===== config.mk =====
export PLATFORM = asap7
export DESIGN_NAME = keypad_matrix_scanner
export DESIGN_NICKNAME = d
export VERILOG_FILES = /design/src/rtl/keypad_pkg.sv /design/src/rtl/sync_2ff.sv /design/src/rtl/keypad_matrix_scanner.sv
export SDC_FILE = /design/constraint.sdc
export NUM_CORES = 1
export LEC_CHECK = 0
export BUFFER_PORTS_ARGS = -buffer_cell BUFx2_ASAP7_75t_R
export CORE_MARGIN = 1
export CORE_UTILIZATION = 55
export CORNER = TC
export DETAILED_ROUTE_END_ITERATION = 10
export PLACE_DENSITY = 0.86
export SLEW_MARGIN = 20
export SYNTH_ARGS = -nofsm -noshare
export SYNTH_HDL_FRONTEND = slang
export SYNTH_SLANG_ARGS = --single-unit

===== constraint.sdc =====
# times in ps, capacitances in fF
create_clock -name Clk -period 395 [get_ports Clk]
set_input_delay 59.25 -clock Clk [delete_from_list [all_inputs] [get_ports Clk]]
set_output_delay 59.25 -clock Clk [all_outputs]
set_load 0.5 [all_outputs]

===== src/rtl/keypad_pkg.sv =====
// Shared types and helpers for the keypad matrix scanner: FSM states, default
// geometry/timing, code width and lowest-set-bit index.
package keypad_pkg;

   typedef enum logic [1:0] {
      IDLE = 2'd0,
      SCAN = 2'd1,
      EVAL = 2'd2
   } scan_state_t;

   localparam int DEF_ROWS           = 4;
   localparam int DEF_COLS           = 4;
   localparam int DEF_SCAN_DIV       = 50000;
   localparam int DEF_DEBOUNCE_SCANS = 4;

   // Widest matrix the priority encoder handles (ROWS*COLS must not exceed this).
   localparam int MAX_KEYS = 64;

   function automatic int code_width(input int n_keys);
      return (n_keys > 1) ? $clog2(n_keys) : 1;
   endfunction

   function automatic int lowest_set(input logic [MAX_KEYS-1:0] v);
      int idx;
      idx = 0;
      for (int i = MAX_KEYS - 1; i >= 0; i--) begin
         if (v[i]) idx = i;
      end
      return idx;
   endfunction

endpackage


===== src/rtl/sync_2ff.sv =====
// Two-flop synchronizer for a bus of independent asynchronous inputs.
module sync_2ff #(
   parameter int               WIDTH     = 1,
   parameter logic [WIDTH-1:0] RESET_VAL = '0
) (
   input  logic             clk,
   input  logic             rst_n,
   input  logic [WIDTH-1:0] d,
   output logic [WIDTH-1:0] q
);

   logic [WIDTH-1:0] meta;

   always_ff @(posedge clk or negedge rst_n) begin
      if (!rst_n) begin
         meta <= RESET_VAL;
         q    <= RESET_VAL;
      end else begin
         meta <= d;
         q    <= meta;
      end
   end

endmodule


===== src/rtl/keypad_matrix_scanner.sv =====
// Row-by-row keypad matrix scanner with whole-frame debounce and press reporting.
//
//   state | meaning
//   IDLE  | one cycle after reset, all rows released
//   SCAN  | one row driven low; columns sampled on the last dwell cycle
//   EVAL  | one cycle, all rows released; frame compared and debounced
module keypad_matrix_scanner
   import keypad_pkg::*;
#(
   parameter int   ROWS           = DEF_ROWS,
   parameter int   COLS           = DEF_COLS,
   parameter int   SCAN_DIV       = DEF_SCAN_DIV,
   parameter int   DEBOUNCE_SCANS = DEF_DEBOUNCE_SCANS,
   localparam int  N_KEYS         = ROWS * COLS,
   localparam int  CODE_W         = code_width(ROWS * COLS)
) (
   input  logic              Clk,
   input  logic              Reset_n,
   input  logic [COLS-1:0]   Col_In,
   output logic [ROWS-1:0]   Row_Out,
   output logic              Key_Valid,
   output logic [CODE_W-1:0] Key_Code,
   output logic              Key_Held,
   output logic              Multi_Key
);

   localparam int               DIV_W    = $clog2(SCAN_DIV);
   localparam int               ROW_W    = (ROWS > 1) ? $clog2(ROWS) : 1;
   localparam logic [DIV_W-1:0] DIV_LAST = DIV_W'(SCAN_DIV - 1);
   localparam logic [ROW_W-1:0] ROW_LAST = ROW_W'(ROWS - 1);
   localparam logic [3:0]       DEB_N    = 4'(DEBOUNCE_SCANS);

   scan_state_t         state, state_nxt;
   logic [DIV_W-1:0]    div_q, div_nxt;
   logic [ROW_W-1:0]    row_q, row_nxt;
   logic [ROWS-1:0]     row_out_nxt;
   logic [N_KEYS-1:0]   frame_q, frame_nxt;
   logic [N_KEYS-1:0]   prev_frame_q, prev_frame_nxt;
   logic [N_KEYS-1:0]   deb_q, deb_nxt, deb_d_q;
   logic [3:0]          stable_q, stable_nxt;
   logic [COLS-1:0]     col_sync, col_pressed;
   logic [MAX_KEYS-1:0] deb_pad;

   // Idle column pins read high through the pull-ups, so reset the synchronizer high.
   sync_2ff #(
      .WIDTH     (COLS),
      .RESET_VAL ({COLS{1'b1}})
   ) u_col_sync (
      .clk   (Clk),
      .rst_n (Reset_n),
      .d     (Col_In),
      .q     (col_sync)
   );

   assign col_pressed = ~col_sync;
   assign deb_pad     = MAX_KEYS'(deb_q);

   function automatic logic [ROWS-1:0] row_drive(input logic [ROW_W-1:0] r);
      return ~(ROWS'(1) << r);
   endfunction

   always_comb begin
      state_nxt      = state;
      div_nxt        = div_q;
      row_nxt        = row_q;
      row_out_nxt    = '1;
      frame_nxt      = frame_q;
      prev_frame_nxt = prev_frame_q;
      stable_nxt     = stable_q;
      deb_nxt        = deb_q;
      case (state)
         IDLE: begin
            state_nxt   = SCAN;
            row_nxt     = '0;
            div_nxt     = '0;
            row_out_nxt = row_drive('0);
         end
         SCAN: begin
            row_out_nxt = row_drive(row_q);
            if (div_q == DIV_LAST) begin
               frame_nxt[int'(row_q) * COLS +: COLS] = col_pressed;
               div_nxt = '0;
               if (row_q == ROW_LAST) begin
                  state_nxt   = EVAL;
                  row_out_nxt = '1;
               end else begin
                  row_nxt     = row_q + 1'b1;
                  row_out_nxt = row_drive(row_q + 1'b1);
               end
            end else begin
               div_nxt = div_q + 1'b1;
            end
         end
         EVAL: begin
            if (frame_q == prev_frame_q)
               stable_nxt = (stable_q >= DEB_N) ? DEB_N : stable_q + 1'b1;
            else
               stable_nxt = 4'd1;
            prev_frame_nxt = frame_q;
            if (stable_nxt == DEB_N && frame_q != deb_q)
               deb_nxt = frame_q;
            state_nxt   = SCAN;
            row_nxt     = '0;
            div_nxt     = '0;
            row_out_nxt = row_drive('0);
         end
         default: state_nxt = IDLE;
      endcase
   end

   always_ff @(posedge Clk or negedge Reset_n) begin
      if (!Reset_n) begin
         state        <= IDLE;
         div_q        <= '0;
         row_q        <= '0;
         Row_Out      <= '1;
         frame_q      <= '0;
         prev_frame_q <= '0;
         stable_q     <= '0;
         deb_q        <= '0;
      end else begin
         state        <= state_nxt;
         div_q        <= div_nxt;
         row_q        <= row_nxt;
         Row_Out      <= row_out_nxt;
         frame_q      <= frame_nxt;
         prev_frame_q <= prev_frame_nxt;
         stable_q     <= stable_nxt;
         deb_q        <= deb_nxt;
      end
   end

   // Key outputs follow the debounced state one cycle later; deb_d_q spots the 0 -> nonzero edge.
   always_ff @(posedge Clk or negedge Reset_n) begin
      if (!Reset_n) begin
         deb_d_q   <= '0;
         Key_Valid <= 1'b0;
         Key_Code  <= '0;
         Key_Held  <= 1'b0;
         Multi_Key <= 1'b0;
      end else begin
         deb_d_q   <= deb_q;
         Key_Held  <= |deb_q;
         Multi_Key <= ($countones(deb_q) > 1);
         Key_Valid <= (deb_d_q == '0) && (deb_q != '0);
         if ((deb_d_q == '0) && (deb_q != '0))
            Key_Code <= CODE_W'(lowest_set(deb_pad));
      end
   end

endmodule

=== After elaboration in Yosys (flattened, before gate mapping) ===
Index checks and enable logic that the tools add are counted.

* Add/subtract/negate cells: 19
* Multiply operators: 0
* Divide/modulo/power cells: 0
* $lt $le $gt $ge: 2
* Equal/unequal tests: 10
* Shift-type cells: 4
* Muxes and demuxes: 31
* Bitwise logic cells: 3
* Reduce and logical (&&, ||, !) cells: 12

{| class="wikitable"
|+ Operators by type and width
! kind !! count
|-
| 2-to-1 mux 4 bit || 21
|-
| negator 4 -> 33 bit || 1
|-
| variable shift 4 x 33 -> 16 bit (first input constant) || 1
|-
| variable part select 4 x 33 -> 16 bit || 1
|-
| one-hot mux 16 bit (2 select lines) || 1
|-
| adder 1 x 1 -> 2 bit || 8
|-
| adder 16 x 1 -> 16 bit (second input constant) || 1
|-
| bitwise mux 16 bit || 1
|-
| equality test 16 bit || 1
|-
| equality test 16 bit (second input constant) || 1
|-
| logical NOT 16 bit || 1
|-
| 2-to-1 mux 16 bit || 1
|-
| inequality test 16 bit || 1
|-
| nonzero test 16 bit || 1
|-
| OR reduction 16 bit || 1
|-
| adder 2 x 2 -> 3 bit || 4
|-
| NOT 4 bit || 3
|-
| adder 3 x 3 -> 4 bit || 2
|-
| 2-to-1 mux 2 bit || 4
|-
| one-hot mux 2 bit (2 select lines) || 2
|-
| one-hot mux 4 bit (2 select lines) || 1
|-
| << shifter 1 x 2 -> 4 bit (first input constant) || 2
|-
| inequality test 2 bit (second input constant) || 3
|-
| AND reduction 2 bit || 3
|-
| 13 further kinds || 15
|}

* Bits in registers: 107
* Bits in latches: 0
* Memory bits (writable): 0
* Bits in read-only memories: 0
* Output and inout bits: 11
* Logic and storage cells: 96
* Memories: 0

=== Longest topological paths before layout ===
Gate-level depths: netlist of the first run.

* Word-level depth: 16
* Gate-level depth with buffers: 8
* Gate-level depth less buffers: 7

=== Modules after synthesis ===
A second synthesis of the first run with hierarchy kept.

* Cell total of the unflattened synthesis: 477
* Area total of the unflattened synthesis: 76.851 µm²

{| class="wikitable"
|+ Modules (own cells, without submodules)
! module !! times used !! cells an instance !! area an instance (µm²)
|-
| keypad_matrix_scanner || 1 || 460 || 73.192
|-
| sync_2ff || 1 || 17 || 3.660
|}

=== Worst setup path after synthesis of the first run ===
OpenSTA, ideal clock, no wires.

* Kind: flip-flop to flip-flop
* Start point: reg deb_q[3]
* End point: reg Multi_Key
* Arrival: 306.0 ps
* Setup slack: 80.3 ps
* Cell stages (with the launch flop): 8
* Cell sequence: DFFASRHQNx1 > INVx1 > FAx1 > FAx1 > INVx1 > AND3x1 > AOI21x1 > OR3x1

* Cells in the longest elaborated chain, start to end: 5

{| class="wikitable"
|+ Ends and longest elaborated chain
! what !! RTL line !! RTL
|-
| start: declaration || keypad_matrix_scanner.sv:39 || <nowiki>logic [N_KEYS-1:0] deb_q, deb_nxt, deb_d_q;</nowiki>
|-
| start signal: assignment || keypad_matrix_scanner.sv:129 || <nowiki>deb_q <= deb_nxt;</nowiki>
|-
| adder 1 x 1 -> 2 bit (not written as such) || keypad_matrix_scanner.sv:144 || <nowiki>Multi_Key <= ($countones(deb_q) > 1);</nowiki>
|-
| adder 2 x 2 -> 3 bit (not written as such) || keypad_matrix_scanner.sv:144 ||
|-
| adder 3 x 3 -> 4 bit (not written as such) || keypad_matrix_scanner.sv:144 ||
|-
| adder 4 x 4 -> 5 bit (not written as such) || keypad_matrix_scanner.sv:144 ||
|-
| > comparator 5 x 1 -> 1 bit || keypad_matrix_scanner.sv:144 ||
|-
| end signal: assignment || keypad_matrix_scanner.sv:144 ||
|-
| end: declaration || keypad_matrix_scanner.sv:24 || <nowiki>output logic Multi_Key</nowiki>
|}

Every way passes these cells.
A chain may end at the register's enable or synchronous reset.

=== Final worst setup path of the first run ===
* Start point: reg deb_q[0]
* End point: reg deb_q[12]

* Cells in the longest elaborated chain, start to end: 3

{| class="wikitable"
|+ Ends and longest elaborated chain
! what !! RTL line !! RTL
|-
| inequality test 16 bit || keypad_matrix_scanner.sv:100 || <nowiki>if (stable_nxt == DEB_N && frame_q != deb_q)</nowiki>
|-
| logical AND 1 bit || keypad_matrix_scanner.sv:100 ||
|-
| AND reduction 2 bit (no source line) || - ||
|}

Every way passes these cells.

==> impl_results.rst, run 1 <==
.. list-table::
   :header-rows: 1

   * - Metric
     - Value
   * - Result of the run
     - complete, no violations
   * - Post-synth top area share
     - 52.7%
   * - Max Clock Freq
     - 2.88 GHz
   * - Number of instances resized during post-cts repair
     - 0
   * - HP Class
     - primary input to register
   * - Count leader, synth
     - DFFASRHQNx1
   * - Number of warnings printed during yosys synthesis
     - 1
   * - Post-detailed-route wirelength per cell
     - 1.85 um
   * - CTS tree
     - done
   * - Total setup violations reported at the end of the flow
     - 0
   * - Mean instance size in the synthesized netlist
     - 0.162 um^2
   * - Global-route wire length before repair
     - 2110 um
   * - Worst EP required
     - 453 ps
   * - Largest fanout on the critical path
     - 17
   * - Synthesized cell area
     - 76.3 um^2
   * - Top cells by area in the synthesized netlist
     - DFFASRHQNx1, XNOR2x2, AOI21x1, AND3x1, INVx1
   * - Die boundary width
     - 13.8 um
   * - GRT M4 Usage
     - 1.64%
   * - Top cells by count, synth
     - DFFASRHQNx1, INVx1, AND3x1
   * - Final core occ
     - 63.0%
   * - Clock H-tree levels
     - 3
   * - Cell type contributing the most total cell area after synthesis
     - DFFASRHQNx1
   * - Filler cell count in the final layout
     - 642
   * - Total negative setup slack
     - 0 ps
   * - Unrepaired setup endpoints after global routing
     - no
   * - Post-CTS Hold Buffers
     - 4
   * - Count of buffers added by post-CTS timing repair for setup
     - 0
   * - Post-route M2 wirelength
     - 429 um
   * - Post-layout net count
     - 612
   * - Gate count after technology mapping
     - 470
   * - DRC violation total after the first TritonRoute iteration
     - 142
   * - M3 Track Usage GR
     - 18.2%
   * - Initial Util
     - 56.0%
   * - Crit Path Class
     - register to register
   * - Data arrival time of the worst path
     - 405 ps
   * - Worst-Skew Late Latency
     - 67 ps
   * - Post-Route Skew
     - 4.97 ps
   * - Wirelength, routed
     - 1280 um
   * - Height of the die
     - 13.8 um
   * - DRC violations left
     - 0
   * - M3 Wirelength
     - 694 um
   * - Master cell of the clock root buffer
     - BUFx4
   * - Number of ports placed on the die boundary
     - 17
   * - Routing usage on M2
     - 19.0%
   * - N_diodes
     - 0
   * - Maximum root-to-sink buffer count
     - 2
   * - Startpoint types
     - register
   * - Prevailing post-synth register cell
     - DFFASRHQNx1
   * - Placement Rows
     - 43
   * - Most used routing layer in global routing
     - M2
   * - Via count of the first global-routing pass
     - 4,368
   * - FF+latch area
     - 40.2 um^2
   * - Count of buffers inserted at the top-level ports
     - 16
   * - Area overhead of the layout relative to synthesis
     - 12.4%
   * - Max-slew headroom
     - 56.1%
   * - Number of maximum-capacitance violations
     - 0
   * - LEAKAGE
     - 0.0678 uW
   * - Core ar.
     - 136 um^2
   * - Area of the multi-input gates
     - 31.1 um^2
   * - Capturing element type of the critical path
     - register
   * - Least-Margin Pin Slew
     - 140 ps
   * - Sequential share of the synthesized area
     - 52.7%
   * - Pin count of the biggest net entering global routing
     - 56
   * - Clk sink count
     - 106
   * - Power Density
     - 4290 nW/um^2
   * - Fraction of layout cells with a size suffix above 1
     - 22.0%
   * - Total track usage
     - 8.47%
   * - Via-per-instance ratio
     - 7.00
   * - GR Overflow Total
     - 0
   * - Worst voltage drop across the vdd grid
     - 2.20 mV
   * - Post-route clock period utilization
     - 87.9%
   * - Count of distinct cell types in the synthesized netlist
     - 39
   * - FFs w/ async S/R, synth
     - 100%
   * - Final number of hold-violating endpoints
     - 0
   * - Die ar.
     - 190 um^2
   * - Number of buffers added by the clock tree synthesis step
     - 9
   * - Period minus WS final
     - 347 ps
   * - Router iterations before antenna repair
     - 3
   * - Antenna Violating Nets Remaining
     - 0
   * - Final Max Tran Viols
     - 0
   * - Sum of net half-perimeters after detailed placement
     - 946 um
   * - Number of vias in the routed layout
     - 4,835
   * - Synthesis-stage register bit count
     - 106
   * - RD Place Congestion
     - 0.567
   * - Clk pin slew, worst setup/hold paths
     - 28 ps
   * - Routed wl M4
     - 132 um
[layout make-up]
cell class | instances | area share, %
sequential | 106 | 46.9
timing repair buffer | 38 | 3.67
clock buffer | 14 | 1.80
multi-input combinational | 283 | 36.3
tap | 86 | 2.93
tie | 106 | 5.41
inverter | 57 | 2.91
clock inverter | 1 | 0.102
[placed cells by master (no fill, tap or decap), drive strengths merged, types with 2 or more instances in the layout]
cell,instances
DFFASRHQN,106
TIEHI,106
INV,58
BUF,52
AND3,47
AOI21,36
XNOR2,33
NAND2,29
AO21,24
OA21,20
OR3,18
NOR2,11
AND4,11
AND5,9
OA211,8
AND2,7
OAI21,6
FA,5
OR4,3
XOR2,3
OR5,2
MAJ,2
OR2,2
[per-layer routing]
metal	vias to the layer above	share of wire (%)
M7	-	0
M6	0	0
M5	0	1.8
M4	22	10
M3	355	54
M2	2738	34
M1	1720	-
[state kept, by name (all words and copies together), names as in the netlist]
| name | count |
|---|---|
| Row_Out | 4 |
| row_q | 2 |
| deb_d_q | 16 |
| deb_q | 16 |
| u_col_sync.q | 4 |
| Multi_Key | 1 |
| u_col_sync.meta | 4 |
| Key_Held | 1 |
| div_q | 16 |
| frame_q | 16 |
| Key_Valid | 1 |
| Key_Code | 4 |
| state | 2 |
| prev_frame_q | 16 |
| stable_q | 3 |
[path summary, 6_finish.rpt]
check	from	endpoint	slack (ps)	cells past startpoint
worst min-delay path	Col_In[0]	u_col_sync.meta[0]$_DFF_PN1_	7	2
worst max-delay path	deb_q[0]$_DFFE_PN0P_	deb_q[12]$_DFFE_PN0P_	48	6
max in group asynchronous	Reset_n	Row_Out[3]$_DFF_PN1_	265	3
min in group asynchronous	Reset_n	Key_Code[2]$_DFFE_PN0P_	15	2
worst min register to register	u_col_sync.meta[2]$_DFF_PN1_	u_col_sync.q[2]$_DFF_PN1_	43	1
worst max register to register	deb_q[0]$_DFFE_PN0P_	deb_q[12]$_DFFE_PN0P_	48	6
[metrics by stage]
| step | hold slack (ps) | area (um^2) | total power (uW) | setup slack (ps) | cells |
|---|---|---|---|---|---|
| 2_1_floorplan | 32.6 | 80.8 | 196 | 80.3 | 575 |
| 3_3_place_gp | 46.7 | 83.7 | 204 | 62.4 | 671 |
| 3_5_place_dp | 47.0 | 83.7 | 204 | 57.4 | 671 |
| 4_1_cts | 1.34 | 85.6 | 368 | 52.9 | 690 |
| 5_1_grt | 1.84 | 85.7 | 379 | 42.2 | 691 |
| 6_report | 6.83 | 85.7 | 368 | 48.0 | 691 |
[logic make-up after synthesis]
family	Yosys count	synth area share (%)
AOI/OAI and AO/OA	99	14.0
xor gates and xnor gates	36	7.59
adders and majority gates	7	1.68
buffers and inverters	80	6.44
DFF	106	52.7
other	1	0.0574
and+or+nand+nor	141	17.5
[power breakdown]
| group | leakage, uW | switching [uW] | internal, uW |
|---|---|---|---|
| Sequential | 0.0156 | 1.09 | 182 |
| Combinational | 0.0503 | 14.1 | 2.20 |
| Clock | 0.00200 | 97.8 | 71.1 |
| Total | 0.0678 | 113 | 255 |
[worst max-delay path, stage by stage (launching register included)]
cell and delay [ps]:
DFFASRHQNx1 88, XNOR2x2 38, AND4x1 31, AND5x1 39, AOI22x1 48, NAND2x2 70
AOI21x1 19
Note: power is estimated with default switching activity, not from simulation.
==> run 2, diff against run 1 <==
--- a/config.mk
+++ b/config.mk
@@ -6,11 +6,13 @@
 export NUM_CORES = 1
 export LEC_CHECK = 0
 export BUFFER_PORTS_ARGS = -buffer_cell BUFx2_ASAP7_75t_R
+export CELL_PAD_IN_SITES_DETAIL_PLACEMENT = 0
+export CELL_PAD_IN_SITES_GLOBAL_PLACEMENT = 2
 export CORE_MARGIN = 1
-export CORE_UTILIZATION = 55
+export CORE_UTILIZATION = 45
 export CORNER = TC
 export DETAILED_ROUTE_END_ITERATION = 10
-export PLACE_DENSITY = 0.86
+export PLACE_DENSITY = 0.94
 export SLEW_MARGIN = 20
 export SYNTH_ARGS = -nofsm -noshare
 export SYNTH_HDL_FRONTEND = slang
==> impl_results.rst, run 2 (synthesis results as in run 1) <==
.. list-table::
   :header-rows: 1

   * - Metric
     - Value
   * - Total negative setup slack
     - 0 ps
   * - Capturing element type of the critical path
     - register
   * - LEAKAGE
     - 0.0689 uW
   * - Die ar.
     - 226 um^2
   * - Count of buffers inserted at the top-level ports
     - 16
   * - Fraction of layout cells with a size suffix above 1
     - 22.7%
   * - Clock H-tree levels
     - 3
   * - Initial Util
     - 46.4%
   * - N_diodes
     - 0
   * - Count of buffers added by post-CTS timing repair for setup
     - 0
   * - Area overhead of the layout relative to synthesis
     - 13.4%
   * - Final Max Tran Viols
     - 0
   * - Core ar.
     - 164 um^2
   * - Max Clock Freq
     - 2.87 GHz
   * - Post-CTS Hold Buffers
     - 4
   * - Least-Margin Pin Slew
     - 195 ps
   * - Cells along the critical path
     - XNOR2x2, AND4x1, AND5x1, AOI22x1, NAND2x2, AOI21x1
   * - Die boundary width
     - 15.0 um
   * - Height of the die
     - 15.0 um
   * - DRC violations left
     - 0
   * - Worst-Skew Late Latency
     - 67 ps
   * - Total setup violations reported at the end of the flow
     - 0
   * - Via-per-instance ratio
     - 6.72
   * - Global-route wire length before repair
     - 2160 um
   * - Result of the run
     - complete, no violations
   * - Period minus WS final
     - 349 ps
   * - HP Class
     - primary input to register
   * - Clk sink count
     - 106
   * - Number of vias in the routed layout
     - 4,741
   * - Antenna Violating Nets Remaining
     - 0
   * - CTS tree
     - done
   * - Unrepaired setup endpoints after global routing
     - no
   * - Via count of the first global-routing pass
     - 4,337
   * - Most frequent cells in the layout
     - DFFASRHQNx1, TIEHIx1, INVx1
   * - Data arrival time of the worst path
     - 407 ps
   * - GR Overflow Total
     - 0
   * - Stage delay of the slowest cell on the critical path
     - 88 ps
   * - Post-layout net count
     - 618
   * - Number of ports placed on the die boundary
     - 17
   * - Number of instances resized during post-cts repair
     - 0
   * - Startpoint types
     - register
   * - Clk pin slew, worst setup/hold paths
     - 30 ps
   * - Pin count of the biggest net entering global routing
     - 51
   * - DRC violation total after the first TritonRoute iteration
     - 154
   * - Largest fanout on the critical path
     - 17
   * - Router iterations before antenna repair
     - 3
   * - Sum of net half-perimeters after detailed placement
     - 971 um
   * - Maximum root-to-sink buffer count
     - 2
   * - Total track usage
     - 7.52%
   * - Wirelength, routed
     - 1340 um
   * - Post-detailed-route wirelength per cell
     - 1.90 um
   * - Power Density
     - 4330 nW/um^2
   * - Worst EP required
     - 454 ps
   * - Post-Route Skew
     - 5.03 ps
   * - Max-slew headroom
     - 39.1%
   * - Post-route worst hold slack
     - 5.28 ps
   * - Number of maximum-capacitance violations
     - 0
   * - Placement Rows
     - 47
   * - RD Place Congestion
     - 0.563
   * - Final number of hold-violating endpoints
     - 0
   * - Worst voltage drop across the vdd grid
     - 2.01 mV
   * - Master cell of the clock root buffer
     - BUFx4
   * - Critical-path cell with the highest stage delay
     - DFFASRHQNx1
   * - Post-route clock period utilization
     - 88.3%
   * - Crit Path Class
     - register to register
   * - Number of buffers added by the clock tree synthesis step
     - 9
==> run 2: cell count changes in the layout (fill, tap and decap cells not counted), sizes merged <==
cell	delta
BUF	+4
INV	+2
==> run 2: layout make-up <==
| class | count | area (um^2) |
|---|---|---|
| multi-input cells | 283 | 31.1 |
| inverters | 57 | 2.49 |
| tie cells | 106 | 4.64 |
| fillers | 827 | 78.0 |
| flip-flops and latches | 106 | 40.2 |
| clock buffers | 12 | 1.47 |
| clock inverters | 3 | 0.262 |
| well taps | 94 | 2.74 |
| repair buffers | 44 | 3.56 |
==> run 2: path summary, 6_finish.rpt <==
path | startpoint | endpoint | slack (ps) | depth (start not counted)
worst max-delay path | deb_q[0]$_DFFE_PN0P_ | deb_q[13]$_DFFE_PN0P_ | 46 | 6
worst min-delay path | Col_In[3] | u_col_sync.meta[3]$_DFF_PN1_ | 5 | 2
worst max register to register | deb_q[0]$_DFFE_PN0P_ | deb_q[13]$_DFFE_PN0P_ | 46 | 6
min in group asynchronous | Reset_n | stable_q[0]$_DFFE_PN0P_ | 10 | 1
max in group asynchronous | Reset_n | frame_q[8]$_DFFE_PN0P_ | 261 | 2
worst min register to register | u_col_sync.meta[1]$_DFF_PN1_ | u_col_sync.q[1]$_DFF_PN1_ | 42 | 1
==> run 2: stage by stage <==
stage	cell area, um^2	instances	util, %	total power [uW]	setup slack (ps)
final	86.5	705	52.6	374	46.3
after global routing	86.5	705	52.6	387	35.2
after CTS	86.4	704	52.5	377	50.3
after detailed placement	84.4	685	51.3	204	56.7
after global placement	84.4	685	51.3	204	54.8
after floorplan	80.8	575	-	196	80.3
==> run 2: power breakdown <==
part,internal [uW],total [uW],switching [uW]
Clock,72.7,175,103
Combinational,2.04,16.2,14.2
Sequential,182,183,1.01
Total,256,374,118
==> run 2: worst max-delay path: cells and delay by family, from the launching register on <==
family           cells  cell delay (ps)
AO/OA/AOI/OAI        2               69
XOR/XNOR             1               38
flip-flops           1               88
AND/OR/NAND/NOR      3              141
==> run 2: routing by layer <==
metal / global-route usage (%) / wire, um / vias to the layer above
M1: - / - / 1732
M2: 17.3 / 513 / 2748
M3: 15.7 / 705 / 243
M4: 1.69 / 102 / 18
M5: 2.03 / 20 / 0
M6: 0 / 0 / 0
M7: 0 / 0 / -
==> run 3, diff against run 2 <==
==> constraint.sdc (replaced) <==
# times in ps, capacitances in fF
create_clock -name Clk -period 340 [get_ports Clk]
set_input_delay 51 -clock Clk [delete_from_list [all_inputs] [get_ports Clk]]
set_output_delay 51 -clock Clk [all_outputs]
set_load 0.5 [all_outputs]
==> impl_results.rst, run 3 (synthesis results as in run 1) <==
.. list-table::
   :header-rows: 1

   * - Metric
     - Value
   * - Initial Util
     - 46.4%
   * - Worst voltage drop across the vdd grid
     - 1.88 mV
   * - Placement Rows
     - 47
   * - Max Clock Freq
     - 3.01 GHz
   * - Height of the die
     - 15.0 um
   * - Core ar.
     - 164 um^2
   * - Share of power burned in registers
     - 48.9%
   * - Startpoint types
     - register
   * - GR Overflow Total
     - 0
   * - Relative contribution of the clock network to total power
     - 46.5%
   * - Filler cell count in the final layout
     - 847
   * - Post-layout net count
     - 639
   * - Maximum root-to-sink buffer count
     - 2
   * - Area of the multi-input gates
     - 31.1 um^2
   * - Master cell of the clock root buffer
     - BUFx4
   * - Largest fanout on the critical path
     - 17
   * - Post-Route Skew
     - 4.71 ps
   * - Final Max Tran Viols
     - 0
   * - Reported net switching power
     - 133 uW
   * - Least-Margin Pin Slew
     - 169 ps
   * - Crit Path Class
     - register to register
   * - Gate power share
     - 4.6%
   * - Area overhead of the layout relative to synthesis
     - 15.8%
   * - LEAKAGE
     - 0.0725 uW
   * - FF+latch area
     - 40.2 um^2
   * - Antenna Violating Nets Remaining
     - 0
   * - DRC violations left
     - 0
   * - Number of vias in the routed layout
     - 4,784
   * - Via-per-instance ratio
     - 6.58
   * - Worst R2R Start
     - deb_q[3]$_DFFE_PN0P_
   * - Data arrival time of the worst path
     - 392 ps
   * - Most frequent cells in the layout
     - DFFASRHQNx1, TIEHIx1, INVx1
   * - Max-slew headroom
     - 47.3%
   * - Worst EP required
     - 400 ps
   * - Fraction of layout cells with a size suffix above 1
     - 25.4%
   * - Reg-to-reg slack, setup
     - 7 ps
   * - Switching part of the total power
     - 30.5%
   * - Pre-CTS worst setup slack
     - 7.08 ps
   * - Pin count of the biggest net entering global routing
     - 41
   * - Period minus WS final
     - 333 ps
   * - Most prevalent standard cell on the critical path
     - BUFx3
   * - Post-detailed-route wirelength per cell
     - 1.85 um
   * - Cells along the critical path
     - BUFx3, XNOR2x2, AND4x1, AND5x1, AOI22x1, NAND2x2, BUFx3, AOI21x1
   * - Wirelength, routed
     - 1340 um
   * - Die ar.
     - 226 um^2
   * - Critical-path cell with the highest stage delay
     - DFFASRHQNx1
   * - DRC violation total after the first TritonRoute iteration
     - 175
   * - Power after layout
     - 435 uW
   * - Sum of net half-perimeters after detailed placement
     - 990 um
   * - Power Density
     - 4920 nW/um^2
   * - N_diodes
     - 0
   * - Post-route design area
     - 88.3 um^2
   * - Result of the run
     - complete, no violations
   * - CTS tree
     - done
   * - Number of ports placed on the die boundary
     - 17
   * - Via count of the first global-routing pass
     - 4,448
   * - Total track usage
     - 7.65%
   * - Global-route wire length before repair
     - 2220 um
   * - Non-Filler Instances
     - 727
   * - Die boundary width
     - 15.0 um
   * - Stage delay of the slowest cell on the critical path
     - 75 ps
   * - Clk sink count
     - 106
   * - Smallest setup slack after layout
     - 7.41 ps
   * - Clock H-tree levels
     - 3
   * - RD Place Congestion
     - 0.558
   * - Launch point of the critical path
     - deb_q[3]$_DFFE_PN0P_
   * - Final number of hold-violating endpoints
     - 0
   * - Clk pin slew, worst setup/hold paths
     - 29 ps
   * - Total instance count after detailed placement
     - 698
   * - Post-Place Cell Area
     - 85.5 um^2
   * - Number of maximum-capacitance violations
     - 0
   * - Total setup violations reported at the end of the flow
     - 0
   * - Count of buffers inserted at the top-level ports
     - 16
   * - Number of buffers added by the clock tree synthesis step
     - 9
   * - Capturing element type of the critical path
     - register
   * - Post-route clock period utilization
     - 97.8%
   * - Worst-Skew Late Latency
     - 67 ps
   * - HP Class
     - primary input to async pin
   * - Router iterations before antenna repair
     - 3
   * - Internal power contribution
     - 302 uW
[run 3: worst max-delay path, delay by kind of cell, from the launching register on]
| kind | cells | cell delay, ps |
|---|---|---|
| xor gates and xnor gates | 1 | 29 |
| buffers and inverters | 2 | 61 |
| and+or+nand+nor | 3 | 98 |
| AOI/OAI and AO/OA | 2 | 60 |
| DFF | 1 | 75 |
[run 3: cell type report]
class	instances	share of cell area [%]
Sequential cell	106	45.5
Multi-Input combinational cell	283	35.2
Timing Repair Buffer	65	6.08
Tie cell	106	5.25
Tap cell	94	3.10
Inverter	57	2.82
Clock buffer	15	1.88
Clock inverter	1	0.0991
[run 3: through the flow]
step / hold slack (ps) / setup TNS, ps / util (%)
floorplan: 24.3 / 0 / -
global placement: 46.9 / 0 / 52.0
detailed placement: 47.2 / 0 / 52.0
CTS: 11.6 / 0 / 53.4
global route: 8.37 / -13.1 / 53.7
finish: 9.69 / 0 / 53.7
[run 3: repair_timing]
action / CTS / global route
setup endpoints to repair: 0 / 1
hold endpoints to repair: 8 / 0
hold buffers: 9 / 0
gates resized for setup: 0 / 1
setup buffers: 0 / 4
[run 3: final timing paths]
check,to,cells after the start
worst max-delay path,deb_q[11]$_DFFE_PN0P_,8
worst min-delay path,deb_q[14]$_DFFE_PN0P_,2
worst max register to register,deb_q[11]$_DFFE_PN0P_,8
worst min register to register,u_col_sync.q[2]$_DFF_PN1_,1
max in group asynchronous,div_q[11]$_DFFE_PN0P_,3
min in group Clk,u_col_sync.meta[2]$_DFF_PN1_,3
[run 3: power by group through the flow]
stage                     Clock (uW)  Sequential, uW  Combinational, uW
after floorplan                    0             219               8.26
after global placement             0             220               18.1
after detailed placement           0             220               18.3
after CTS                        206             212               20.0
after global routing             216             212               22.1
final                            202             212               20.2
[run 3: per-layer routing]
metal / GRT usage, % / routed length, um / up-vias / share of wire, %
M6: 0 / 0 / 0 / 0
M7: 0 / 0 / - / 0
M5: 2.23 / 23 / 0 / 1.7
M4: 1.58 / 81 / 21 / 6.0
M1: - / - / 1777 / -
M3: 16.9 / 744 / 217 / 55
M2: 16.5 / 494 / 2769 / 37
